**src/rtl/traffic_timer_pkg.sv**
```systemverilog
// Shared constants, mode encoding and sizing helper for the traffic-light interval timer.
package traffic_timer_pkg;

  localparam int unsigned TICKS_1S = 6000000;

  typedef enum logic {
    MODE_ONESHOT  = 1'b0,
    MODE_PERIODIC = 1'b1
  } mode_e;

  // Width of a counter that must hold 0..div-1, never narrower than one bit.
  function automatic int unsigned pre_width(input int unsigned div);
    return (div > 1) ? $clog2(div) : 1;
  endfunction

endpackage

```
**src/rtl/tick_prescaler.sv**
```systemverilog
// Divides the system clock down to one strobe per time unit; tick is a combinational
// strobe that is high on the cycle whose edge wraps the prescaler.
module tick_prescaler
  import traffic_timer_pkg::*;
#(
  parameter int unsigned DIV = TICKS_1S
) (
  input  logic Clk,
  input  logic Rst_n,
  input  logic clr,
  input  logic en,
  output logic tick
);

  localparam int unsigned PW = pre_width(DIV);
  localparam logic [PW-1:0] LAST = PW'(DIV - 1);

  logic [PW-1:0] r_pre;
  logic          w_last;

  assign w_last = (r_pre == LAST);
  assign tick   = en & ~clr & w_last;

  // NOTE: sequential state is only ever updated with non-blocking assignments so
  // every register samples the pre-edge values of its neighbours.
  always_ff @(posedge Clk or negedge Rst_n) begin
    if (!Rst_n) begin
      r_pre <= '0;
    end else if (clr) begin
      r_pre <= '0;
    end else if (en) begin
      r_pre <= w_last ? '0 : r_pre + PW'(1);
    end
  end

endmodule

```
**src/rtl/interval_timer.sv**
```systemverilog
// Multi-threshold interval timer: counts prescaled time units against N_THR latched
// thresholds, with hold, one-shot/periodic mode, level and pulse flags and remaining time.
module interval_timer
  import traffic_timer_pkg::*;
#(
  parameter int unsigned DIV   = TICKS_1S,
  parameter int unsigned CNT_W = 8,
  parameter int unsigned N_THR = 3
) (
  input  logic                     Clk,
  input  logic                     Rst_n,
  input  logic                     Start,
  input  logic                     Hold,
  input  logic                     Mode,
  input  logic [N_THR*CNT_W-1:0]   Thr,
  output logic [N_THR-1:0]         Reached,
  output logic [N_THR-1:0]         Hit,
  output logic                     Tick,
  output logic                     Wrap,
  output logic                     Running,
  output logic [CNT_W-1:0]         Count,
  output logic [CNT_W-1:0]         Remain
);

  localparam int unsigned TERM = N_THR - 1;

  logic [N_THR-1:0][CNT_W-1:0] r_thr;
  mode_e                       r_mode;
  logic                        r_armed;
  logic                        r_running;
  logic [CNT_W-1:0]            r_count;
  logic [N_THR-1:0]            r_hit;
  logic                        r_tick;
  logic                        r_wrap;

  logic                        w_en;
  logic                        w_tick;
  logic                        w_at_term;
  logic                        w_wrap;
  logic                        w_advance;
  logic                        w_stop;
  logic [CNT_W-1:0]            w_term;
  logic [CNT_W-1:0]            w_start_term;
  logic [CNT_W-1:0]            w_count_next;
  logic [N_THR-1:0]            w_hit_next;

  assign w_term       = r_thr[TERM];
  assign w_start_term = Thr[TERM*CNT_W +: CNT_W];
  assign w_en         = r_running & ~Hold;

  tick_prescaler #(
    .DIV (DIV)
  ) u_prescaler (
    .Clk   (Clk),
    .Rst_n (Rst_n),
    .clr   (Start),
    .en    (w_en),
    .tick  (w_tick)
  );

  // A one-shot timer sitting on its terminal holds; everything else moves on a tick.
  assign w_at_term    = (r_count == w_term);
  assign w_wrap       = w_tick & (r_mode == MODE_PERIODIC) & w_at_term;
  assign w_advance    = w_tick & ~((r_mode == MODE_ONESHOT) & w_at_term);
  assign w_count_next = w_wrap    ? '0 :
                        w_advance ? r_count + CNT_W'(1) : r_count;
  assign w_stop       = w_tick & (r_mode == MODE_ONESHOT) &
                        (w_at_term | (w_count_next == w_term));

  for (genvar g = 0; g < N_THR; g++) begin : g_cmp
    assign w_hit_next[g] = w_advance & (w_count_next == r_thr[g]);
    assign Reached[g]    = r_armed & (r_count >= r_thr[g]);
  end

  always_ff @(posedge Clk or negedge Rst_n) begin
    if (!Rst_n) begin
      r_thr     <= '0;
      r_mode    <= MODE_ONESHOT;
      r_armed   <= 1'b0;
      r_running <= 1'b0;
      r_count   <= '0;
      r_hit     <= '0;
      r_tick    <= 1'b0;
      r_wrap    <= 1'b0;
    end else if (Start) begin
      r_thr     <= Thr;
      r_mode    <= mode_e'(Mode);
      r_armed   <= 1'b1;
      r_running <= Mode | (w_start_term != '0);
      r_count   <= '0;
      r_hit     <= '0;
      r_tick    <= 1'b0;
      r_wrap    <= 1'b0;
    end else begin
      r_count <= w_count_next;
      r_hit   <= w_hit_next;
      r_tick  <= w_tick;
      r_wrap  <= w_wrap;
      if (w_stop) begin
        r_running <= 1'b0;
      end
    end
  end

  assign Hit     = r_hit;
  assign Tick    = r_tick;
  assign Wrap    = r_wrap;
  assign Running = r_running;
  assign Count   = r_count;
  assign Remain  = r_armed ? (w_term - r_count) : '0;

endmodule

```
**config.mk**
```make
export PLATFORM = ihp-sg13g2
export DESIGN_NAME = interval_timer
export DESIGN_NICKNAME = d
export VERILOG_FILES = /design/src/rtl/traffic_timer_pkg.sv /design/src/rtl/tick_prescaler.sv /design/src/rtl/interval_timer.sv
export SDC_FILE = /design/constraint.sdc
export NUM_CORES = 1
export LEC_CHECK = 0
export ABC_AREA = 1
export BUFFER_PORTS_ARGS = -buffer_cell sg13g2_buf_2
export CAP_MARGIN = 20
export CORE_MARGIN = 20
export CORE_UTILIZATION = 38
export CTS_CLUSTER_DIAMETER = 30
export CTS_CLUSTER_SIZE = 7
export DETAILED_ROUTE_END_ITERATION = 8
export PLACE_DENSITY = 0.55
export SYNTH_ARGS = -nofsm -noshare
export SYNTH_HDL_FRONTEND = slang
export SYNTH_SLANG_ARGS = --single-unit
```
**constraint.sdc**
```tcl
create_clock -name Clk -period 3.48 [get_ports Clk]
set_input_delay 0.348 -clock Clk [delete_from_list [all_inputs] [get_ports Clk]]
set_output_delay 0.348 -clock Clk [all_outputs]
set_load 0.01 [all_outputs]
```
==> impl_metrics.json, run 1 <==
{
  "peakVddDrop_mv": 3.90,
  "synth-seq-cells": 63,
  "status": "complete, but fails checks",
  "drtAntennaViolNets": 0,
  "cts_max_level": 4,
  "portBuffers": 53,
  "seqCellArea_mm2": 0.00309,
  "gp_congestion": 0.528,
  "viasPerCell": 5.99,
  "setup_viol": 0,
  "io_pins": 54,
  "wire_per_inst_um": 24.4,
  "syn_nets": 528,
  "crit_fanout": 7,
  "cts_root_buffer": "buf_4",
  "cts_tree": "built",
  "rsz0062_at_grt": "false",
  "grt_use_total": 0.0655,
  "multiInputGateArea_mm2": 0.00316,
  "wl_mm": 14.0,
  "internal_power_mw": 1.41,
  "crit_path_max_incr_delay_ps": 280,
  "placed_cells_incl_taps": 556,
  "p_clk_frac": 0.322,
  "synth_cell_type_count": 28,
  "synth.most_common_cell": "nand2_1",
  "cpMaxStageDelayCell": "dfrbpq_1",
  "cts_inserted_buffers": 17,
  "drv_fanout": 1,
  "hp-start": "Thr[6]",
  "cp.arrival_ps": 2090,
  "path_common_cell": "a21oi_1",
  "synth_top_area_frac": 0.454,
  "syn_inst": 499,
  "fillCellCount": 1072,
  "hold_viol": 0,
  "areaGrowthSynthToFinish_pct": 13.1,
  "grt_pass1_wl_mm": 22.3,
  "fmax_mhz": 411,
  "finalCoreUtilization": 0.448,
  "cp-startpoint": "Count[1]",
  "hold_buffers": 0,
  "skew_ps": 8.64,
  "worstSetupEndpointType": "output port",
  "clk_pin_slew_ps": 30,
  "min_period_over_period": 0.699,
  "combPwrFrac": 0.080,
  "violations": "fanout limit",
  "initial_utilization": 0.396,
  "sw_frac_of_total": 0.180,
  "rows": 34,
  "overflow": 0,
  "nWellTaps": 0,
  "p_per_area_mw_per_mm2": 224,
  "grt_max_degree": 17,
  "tns_ps": 0,
  "drive_gt1_frac": 0.150,
  "worstPathCellList": "xnor2_1 > nor2b_1 > a21oi_1 > nor2_1 > a21oi_1 > inv_1 > a21oi_1 > a21oi_1 > o21ai_1 > a21oi_1 > o21ai_1 > a21oi_1 > buf_2",
  "die_y_um": 174,
  "path_class": "reg -> out",
  "whs_ps": 174,
  "p_sw_mw": 0.311,
  "yosys-top-cells-count": "83 x nand2_1, 70 x inv_1, 63 x dfrbpq_1, 63 x nor2_1, 54 x o21ai_1",
  "seq_power_share": 0.597,
  "cts_resized": 0,
  "insertion_delay_ps": 340,
  "ys.flop_type": "dfrbpq_1",
  "syn_area_per_cell_um2": 13.6,
  "slew_viol_final": 0,
  "route.detailed.drc": 0,
  "slew_headroom": 0.867,
  "dp_hpwl_mm": 11.4,
  "antenna_found_initial": 0,
  "r2r-start": "u_prescaler.r_pre[1]",
  "critPathLaunchType": "register",
  "yosys.area.top_type": "dfrbpq_1",
  "finalNetCount": 604,
  "yosysSeqAreaShare": 0.454,
  "dr.first_iter.drc_count": 208,
  "clockBufferDepth": 2,
  "p_leak_nw": 622,
  "firstDrtPassIters": 4,
  "cap_viol_max_count": 0,
  "cts.sinks": 63,
  "hold_class": "in -> reg",
  "syn_area_mm2": 0.00680,
  "crit_required_ps": 3130,
  "diodes": 0,
  "worst_pin_slew_ps": 332,
  "min_period_ps": 2430,
  "die_area_mm2": 0.0302,
  "ys.warnings.count": 1,
  "cts_setup_buffers": 0,
  "final_cells": 574,
  "synth_area_leaders": "dfrbpq_1 45%, nand2_1 8.9%, o21ai_1 7.2%",
  "vias": 3437,
  "die_w_um": 174,
  "coreArea_mm2": 0.0171,
  "grt_pass1_vias": 3563
}
==> layer usage <==
metal,GRT usage,wire (um),up-vias
Metal1,-,-,1829
Metal4,0,267,0
Metal5,0,0,-
Metal3,0.115,6950,49
Metal2,0.150,6810,1559
==> area by class of cell <==
class	count	area share
Multi-Input combinational cell	345	0.411
Sequential cell	63	0.401
Timing Repair Buffer	77	0.0852
Clock buffer	17	0.0510
Inverter	71	0.0510
Clock inverter	1	0.000708
==> layout by cell type, fill, tap and decap left out, types with 6 or more instances in the layout <==
master	count
nor2_1	63
a22oi_1	11
buf_8	16
buf_1	24
nor3_1	15
a221oi_1	6
inv_1	71
dfrbpq_1	63
a21oi_1	20
nor2b_1	6
nand3_1	31
buf_2	53
nor3_2	6
nand4_1	9
xnor2_1	23
nand2_1	83
o21ai_1	54
==> path summary, 6_finish.rpt <==
kind	to	slack, ps	cells past startpoint
worst max-delay path	Remain[7]	1050	13
worst min-delay path	r_thr[6]	170	3
worst max register to register	Running	1070	15
worst min register to register	u_prescaler.r_pre[7]	290	2
max in group asynchronous	u_prescaler.r_pre[9]	2460	4
min in group asynchronous	r_thr[4]	260	1
==> worst max-delay path, delay by kind of cell, from the launching register on <==
kind	cells	cell delay (ps)
AOI/OAI and AO/OA	8	950
DFF	1	280
and+or+nand+nor	2	180
xor gates and xnor gates	1	170
buffers and inverters	2	170
==> metrics by stage <==
step                      cell area [um^2]  total power [mW]  setup slack, ps
after floorplan                       6800              1.12             1480
final                                 7690              1.72             1050
after detailed placement              7290              1.18             1030
after global routing                  7690              1.79              808
after global placement                7290              1.18             1020
after CTS                             7690              1.73             1060
==> state kept, by name (all words and copies together), names as in the netlist <==
register	count
Count	8
u_prescaler.r_pre	23
r_thr	16
r_armed	1
Hit	3
r_mode	1
Tick	1
w_term	8
Wrap	1
Running	1
==> kinds of logic after synthesis <==
group,share of synthesized area
compound gates,0.133
xor+xnor,0.0491
buf+inv,0.0814
flops,0.454
mux,0.00534
simple gates,0.277
==> power by group through the flow <==
stage          sequential [mW]  combinational (mW)  clock (mW)
6_report                  1.03               0.139       0.556
3_5_place_dp              1.04               0.140           0
4_1_cts                   1.03               0.140       0.564
2_1_floorplan             1.04              0.0819           0
5_1_grt                   1.03               0.157       0.598
3_3_place_gp              1.04               0.138           0
No activity file was read; power rests on OpenSTA's default activity.
==> inputs of run 2 (changes only) <==
ABC_AREA = 0   (was 1)
PLACE_DENSITY = 0.54   (was 0.55)
clock period = 2.55 ns   (was 3.48 ns; I/O delays follow)
==> impl_metrics.json, run 2 <==
{
  "status": "complete, but fails checks",
  "violations": "fanout limit",
  "final_cells": 614,
  "whs_ps": 124,
  "synth_area_leaders": "dfrbpq_1 39%, o21ai_1 7.0%, nor2_1 4.9%",
  "hold_viol": 0,
  "dp_hpwl_mm": 13.6,
  "syn_nets": 580,
  "drive_gt1_frac": 0.121,
  "firstDrtPassIters": 4,
  "drtAntennaViolNets": 0,
  "cts_max_level": 4,
  "syn_area_per_cell_um2": 14.4,
  "largest_reg_flops": 23,
  "cts_resized": 0,
  "synthSimpleGateAreaFrac": 0.287,
  "grt_max_degree": 17,
  "worst_pin_slew_ps": 399,
  "synth_mux_area_frac": 0.0275,
  "cap_viol_max_count": 0,
  "route.detailed.drc": 0,
  "drv_fanout": 1,
  "synth-seq-cells": 63,
  "portBuffers": 53,
  "cp.arrival_ps": 1940,
  "synth_comb_area_leader": "simple AND/OR/NAND/NOR gates",
  "power_mw": 2.89,
  "peakVddDrop_mv": 4.15,
  "areaGrowthSynthToFinish_pct": 13.3,
  "synth_cell_type_count": 32,
  "grt_pass1_vias": 4055,
  "ys.flop_type": "dfrbpq_1",
  "placed_cells_incl_taps": 596,
  "gp_congestion": 0.472,
  "fmax_mhz": 456,
  "synth.most_common_cell": "dfrbpq_1",
  "yosys-top-cells-count": "63 x dfrbpq_1, 61 x o21ai_1, 54 x nor2_1",
  "r2r_cells": 9,
  "largestRegisters": "u_prescaler.r_pre x23, r_thr x16",
  "wire_per_inst_um": 28.0,
  "cpMaxStageDelayCell": "dfrbpq_1",
  "viasPerCell": 6.61,
  "p_per_area_mw_per_mm2": 322,
  "setup_viol": 0,
  "layout_commonest_cell": "dfrbpq_1",
  "cts_inserted_buffers": 17,
  "die_w_um": 184,
  "cts_root_buffer": "buf_8",
  "insertion_delay_ps": 300,
  "path_class": "reg -> out",
  "overflow": 0,
  "coreArea_mm2": 0.0201,
  "critPathLaunchType": "register",
  "min_period_ps": 2190,
  "dr.first_iter.drc_count": 267,
  "io_pins": 54,
  "hold_depth": 3,
  "cts.sinks": 63,
  "finalNetCount": 644,
  "hp-start": "Thr[17]",
  "rows": 37,
  "crit_path_max_incr_delay_ps": 230,
  "synth-compound-area-share": 0.144,
  "min_period_over_period": 0.860,
  "regMostFlops": "u_prescaler.r_pre",
  "clk_pin_slew_ps": 30,
  "yosysSeqAreaShare": 0.390,
  "antenna_found_initial": 0,
  "nWellTaps": 0,
  "final_cell_mix": "63 x dfrbpq_1, 61 x o21ai_1, 54 x nor2_1, 54 x buf_2, 53 x nand2_1",
  "p_leak_nw": 739,
  "initial_utilization": 0.393,
  "diodes": 0,
  "skew_ps": 14.6,
  "tns_ps": 0,
  "cts_tree": "built",
  "die_y_um": 184,
  "rsz0062_at_grt": "false",
  "grt_use_total": 0.0690,
  "die_area_mm2": 0.0340,
  "wl_mm": 17.2,
  "r2r-start": "u_prescaler.r_pre[2]",
  "cts_setup_buffers": 0,
  "grt_pass1_wl_mm": 26.6,
  "rrSetupSlack_ps": 370,
  "synth_top_area_frac": 0.390,
  "hold_class": "in -> reg",
  "slew_viol_final": 0,
  "rr_endpoint": "Hit[2]",
  "worstPathCellList": "buf_1 > buf_1 > nand2b_1 > a21oi_1 > a221oi_1 > a221oi_1 > o21ai_1 > nand2_1 > a221oi_1 > nand2b_1 > buf_2",
  "ys.warnings.count": 1,
  "slew_headroom": 0.841,
  "clockBufferDepth": 2,
  "whs_endpoint": "w_term[1]",
  "crit_required_ps": 2300,
  "crit_fanout": 8,
  "vias": 4057,
  "fillCellCount": 1265,
  "path_common_cell": "a221oi_1",
  "yosys.area.top_type": "dfrbpq_1",
  "syn_inst": 551,
  "yosys.area_share.xor_xnor": 0.0752,
  "worstSetupEndpointType": "output port",
  "hold_buffers": 0,
  "syn_area_mm2": 0.00792
}
==> run 2: cell count changes after synthesis, sizes merged, moves of 10 or more <==
cell | previous run | this run
and2 | 1 | 12
buf | 20 | 50
inv | 71 | 21
mux2 | 2 | 12
nand2 | 87 | 53
nand2b | 2 | 21
nand3 | 31 | 15
nor2 | 67 | 54
nor2b | 6 | 20
nor4 | 1 | 12
xor2 | 0 | 20
==> run 2: cell families after synthesis <==
kind of cell / count (synthesis)
multiplexers: 12
AND/OR/NAND/NOR: 252
XOR/XNOR: 41
AO/OA/AOI/OAI: 112
flip-flops: 63
buffers and inverters: 71
==> run 2: routing by layer <==
layer | GRT usage | vias up | share of wire | wire length, um
Metal5 | 0 | - | 0.0023 | 40
Metal4 | 0.00147 | 2 | 0.031 | 524
Metal3 | 0.106 | 92 | 0.43 | 7300
Metal2 | 0.177 | 1888 | 0.54 | 9300
Metal1 | - | 2075 | - | -
==> run 2: worst max path at each step <==
| stage | startpoint | end | slack, ps |
|---|---|---|---|
| 6_report | Count[0] | Reached[0] | 360 |
| 5_1_grt | u_prescaler.r_pre[3] | Hit[1] | 130 |
| 4_1_cts | Count[0] | Reached[1] | 330 |
| 3_5_place_dp | u_prescaler.r_pre[2] | Hit[2] | 400 |
| 3_3_place_gp | u_prescaler.r_pre[3] | Hit[2] | 460 |
| 2_1_floorplan | Count[3] | Hit[2] | 820 |
==> run 2: worst max-delay path, delay by kind of cell (launching register included) <==
kind | cells | cell delay [ps]
AO/OA/AOI/OAI | 5 | 610
AND/OR/NAND/NOR | 3 | 300
flip-flops | 1 | 230
buffers and inverters | 3 | 490
==> run 2: metrics by stage <==
step	utilization	setup slack [ps]	instance area [um^2]
after floorplan	-	819	7920
after global placement	0.408	460	8220
after detailed placement	0.408	399	8220
after CTS	0.446	334	8970
after global routing	0.446	126	8970
final	0.446	358	8970
==> run 2: layout make-up <==
cell class | instances | area (um^2) | share of cell area
Sequential cell | 63 | 3090 | 0.344
Clock inverter | 1 | 5.44 | 0.000607
Timing Repair Buffer | 95 | 787 | 0.0877
Clock buffer | 17 | 749 | 0.0835
Multi-Input combinational cell | 417 | 4230 | 0.471
Inverter | 21 | 120 | 0.0133
==> run 2: where the power goes <==
part,internal (mW),switching [mW],total (mW)
sequential,1.37,0.0317,1.40
combinational,0.0828,0.108,0.191
clock,0.938,0.356,1.29
==> inputs of run 3 (changes only) <==
==> constraint.sdc (replaced) <==
create_clock -name Clk -period 2.55 [get_ports Clk]
set_input_delay 0.1275 -clock Clk [delete_from_list [all_inputs] [get_ports Clk]]
set_output_delay 0.1275 -clock Clk [all_outputs]
set_load 0.01 [all_outputs]
==> impl_metrics.json, run 3 (synthesis gave the netlist of run 2 again) <==
{
  "status": "complete, but fails checks",
  "coreArea_mm2": 0.0201,
  "hold_class": "in -> reg",
  "metal3_length_mm": 7.42,
  "crit_required_ps": 2710,
  "path_class": "reg -> reg",
  "cts_inserted_buffers": 17,
  "violations": "fanout limit",
  "p_per_area_mw_per_mm2": 318,
  "firstDrtPassIters": 4,
  "fillCellCount": 1252,
  "cts.sinks": 63,
  "p_leak_nw": 732,
  "cts_setup_buffers": 0,
  "slew_headroom": 0.838,
  "largestRegisters": "u_prescaler.r_pre x23, r_thr x16",
  "grt_use_total": 0.0706,
  "clk_pin_slew_ps": 30,
  "gp_congestion": 0.473,
  "path_depth": 10,
  "cts_tree": "built",
  "critPathLaunchType": "register",
  "crit_family": "simple AND/OR/NAND/NOR gates",
  "rsz0062_at_grt": "false",
  "route.detailed.drc": 0,
  "insertion_delay_ps": 290,
  "hold_depth": 3,
  "worstPathCellList": "nand4_1 > or3_1 > or4_1 > inv_4 > buf_1 > a21o_1 > nand4_1 > nor4_1 > and4_1 > nor2b_1",
  "die_area_mm2": 0.0340,
  "die_w_um": 184,
  "wire_per_inst_um": 27.7,
  "drt-metal2-wl_mm": 9.14,
  "min_period_ps": 2220,
  "layout_commonest_cell": "dfrbpq_1",
  "setup_viol": 0,
  "regMostFlops": "u_prescaler.r_pre",
  "fmax_mhz": 450,
  "wl_metal4_um": 738,
  "overflow": 0,
  "wl_mm": 17.3,
  "min_period_over_period": 0.871,
  "clockBufferDepth": 2,
  "cts_max_level": 4,
  "rows": 37,
  "peakVddDrop_mv": 2.26,
  "r2r_cells": 10,
  "io_pins": 54,
  "nWellTaps": 0,
  "largest_reg_flops": 23,
  "portBuffers": 53,
  "cts_resized": 0,
  "drive_gt1_frac": 0.117,
  "worstSetupEndpointType": "register",
  "diodes": 0,
  "areaGrowthSynthToFinish_pct": 15.4,
  "crit_fanout": 8,
  "path_common_cell": "nand4_1",
  "crit_buf_inv": 2,
  "hold_viol": 0,
  "cp.arrival_ps": 2380,
  "whs_ps": 20.3,
  "antenna_found_initial": 0,
  "skew_ps": 4.06,
  "grt_max_degree": 17,
  "die_y_um": 184,
  "viasPerCell": 6.55,
  "grt_pass1_vias": 4115,
  "cpMaxStageDelayCell": "nand4_1",
  "drv_fanout": 1,
  "final_cell_mix": "63 x dfrbpq_1, 61 x o21ai_1, 54 x nor2_1, 53 x nand2_1, 53 x buf_2",
  "cts_root_buffer": "buf_8",
  "cap_viol_max_count": 0,
  "hold_buffers": 8,
  "initial_utilization": 0.393,
  "slew_viol_final": 0,
  "drtAntennaViolNets": 0,
  "dr.first_iter.drc_count": 270,
  "finalNetCount": 654,
  "worst_pin_slew_ps": 407,
  "tns_ps": 0,
  "crit_path_max_incr_delay_ps": 310,
  "vias": 4088,
  "dp_hpwl_mm": 13.6,
  "grt_pass1_wl_mm": 27.3
}
-- run 3: through the flow --
stage	instance area, um^2	worst slack (ps)	utilization	power [mW]	std cells
after detailed placement	8220	348	0.408	1.61	596
after global routing	9140	161	0.454	3.00	624
final	9140	329	0.454	2.91	624
after global placement	8220	445	0.408	1.60	596
after CTS	9100	335	0.452	2.93	622
after floorplan	7920	819	-	1.53	551
-- run 3: path summary, 6_finish.rpt --
kind                                       start                     to  slack (ps)
hold reg to reg            u_prescaler.r_pre[19]  u_prescaler.r_pre[19]         330
max in group asynchronous                  Rst_n                   Wrap        1850
min in group asynchronous                  Rst_n  u_prescaler.r_pre[22]         100
setup reg to reg            u_prescaler.r_pre[2]                 Hit[2]         330
hold / removal                            Thr[3]               r_thr[3]          20
setup / recovery            u_prescaler.r_pre[2]                 Hit[2]         330
-- run 3: power breakdown --
part           total [mW]  switching [mW]  internal [mW]
combinational       0.199           0.109         0.0906
sequential           1.40          0.0306           1.37
clock                1.31           0.368          0.937
-- run 3: cell type report --
type                    instances  area, um^2  share of cell area
inverters                      21         120              0.0131
clock buffers                  17         749              0.0820
multi-input cells             417        4230               0.463
flip-flops and latches         63        3090               0.338
repair buffers                105         949               0.104
clock inverters                 1        5.44            0.000596
-- run 3: worst min-delay path, cell delays in order --
cell and delay (ps):
buf_2 60, nand2_1 40, o21ai_1 40
-- run 3: per-layer routing --
layer | GRT usage | share of wire | up-vias
Metal5 | 0 | 0 | -
Metal3 | 0.108 | 0.43 | 114
Metal4 | 0.00134 | 0.043 | 0
Metal2 | 0.182 | 0.53 | 1880
Metal1 | - | - | 2094
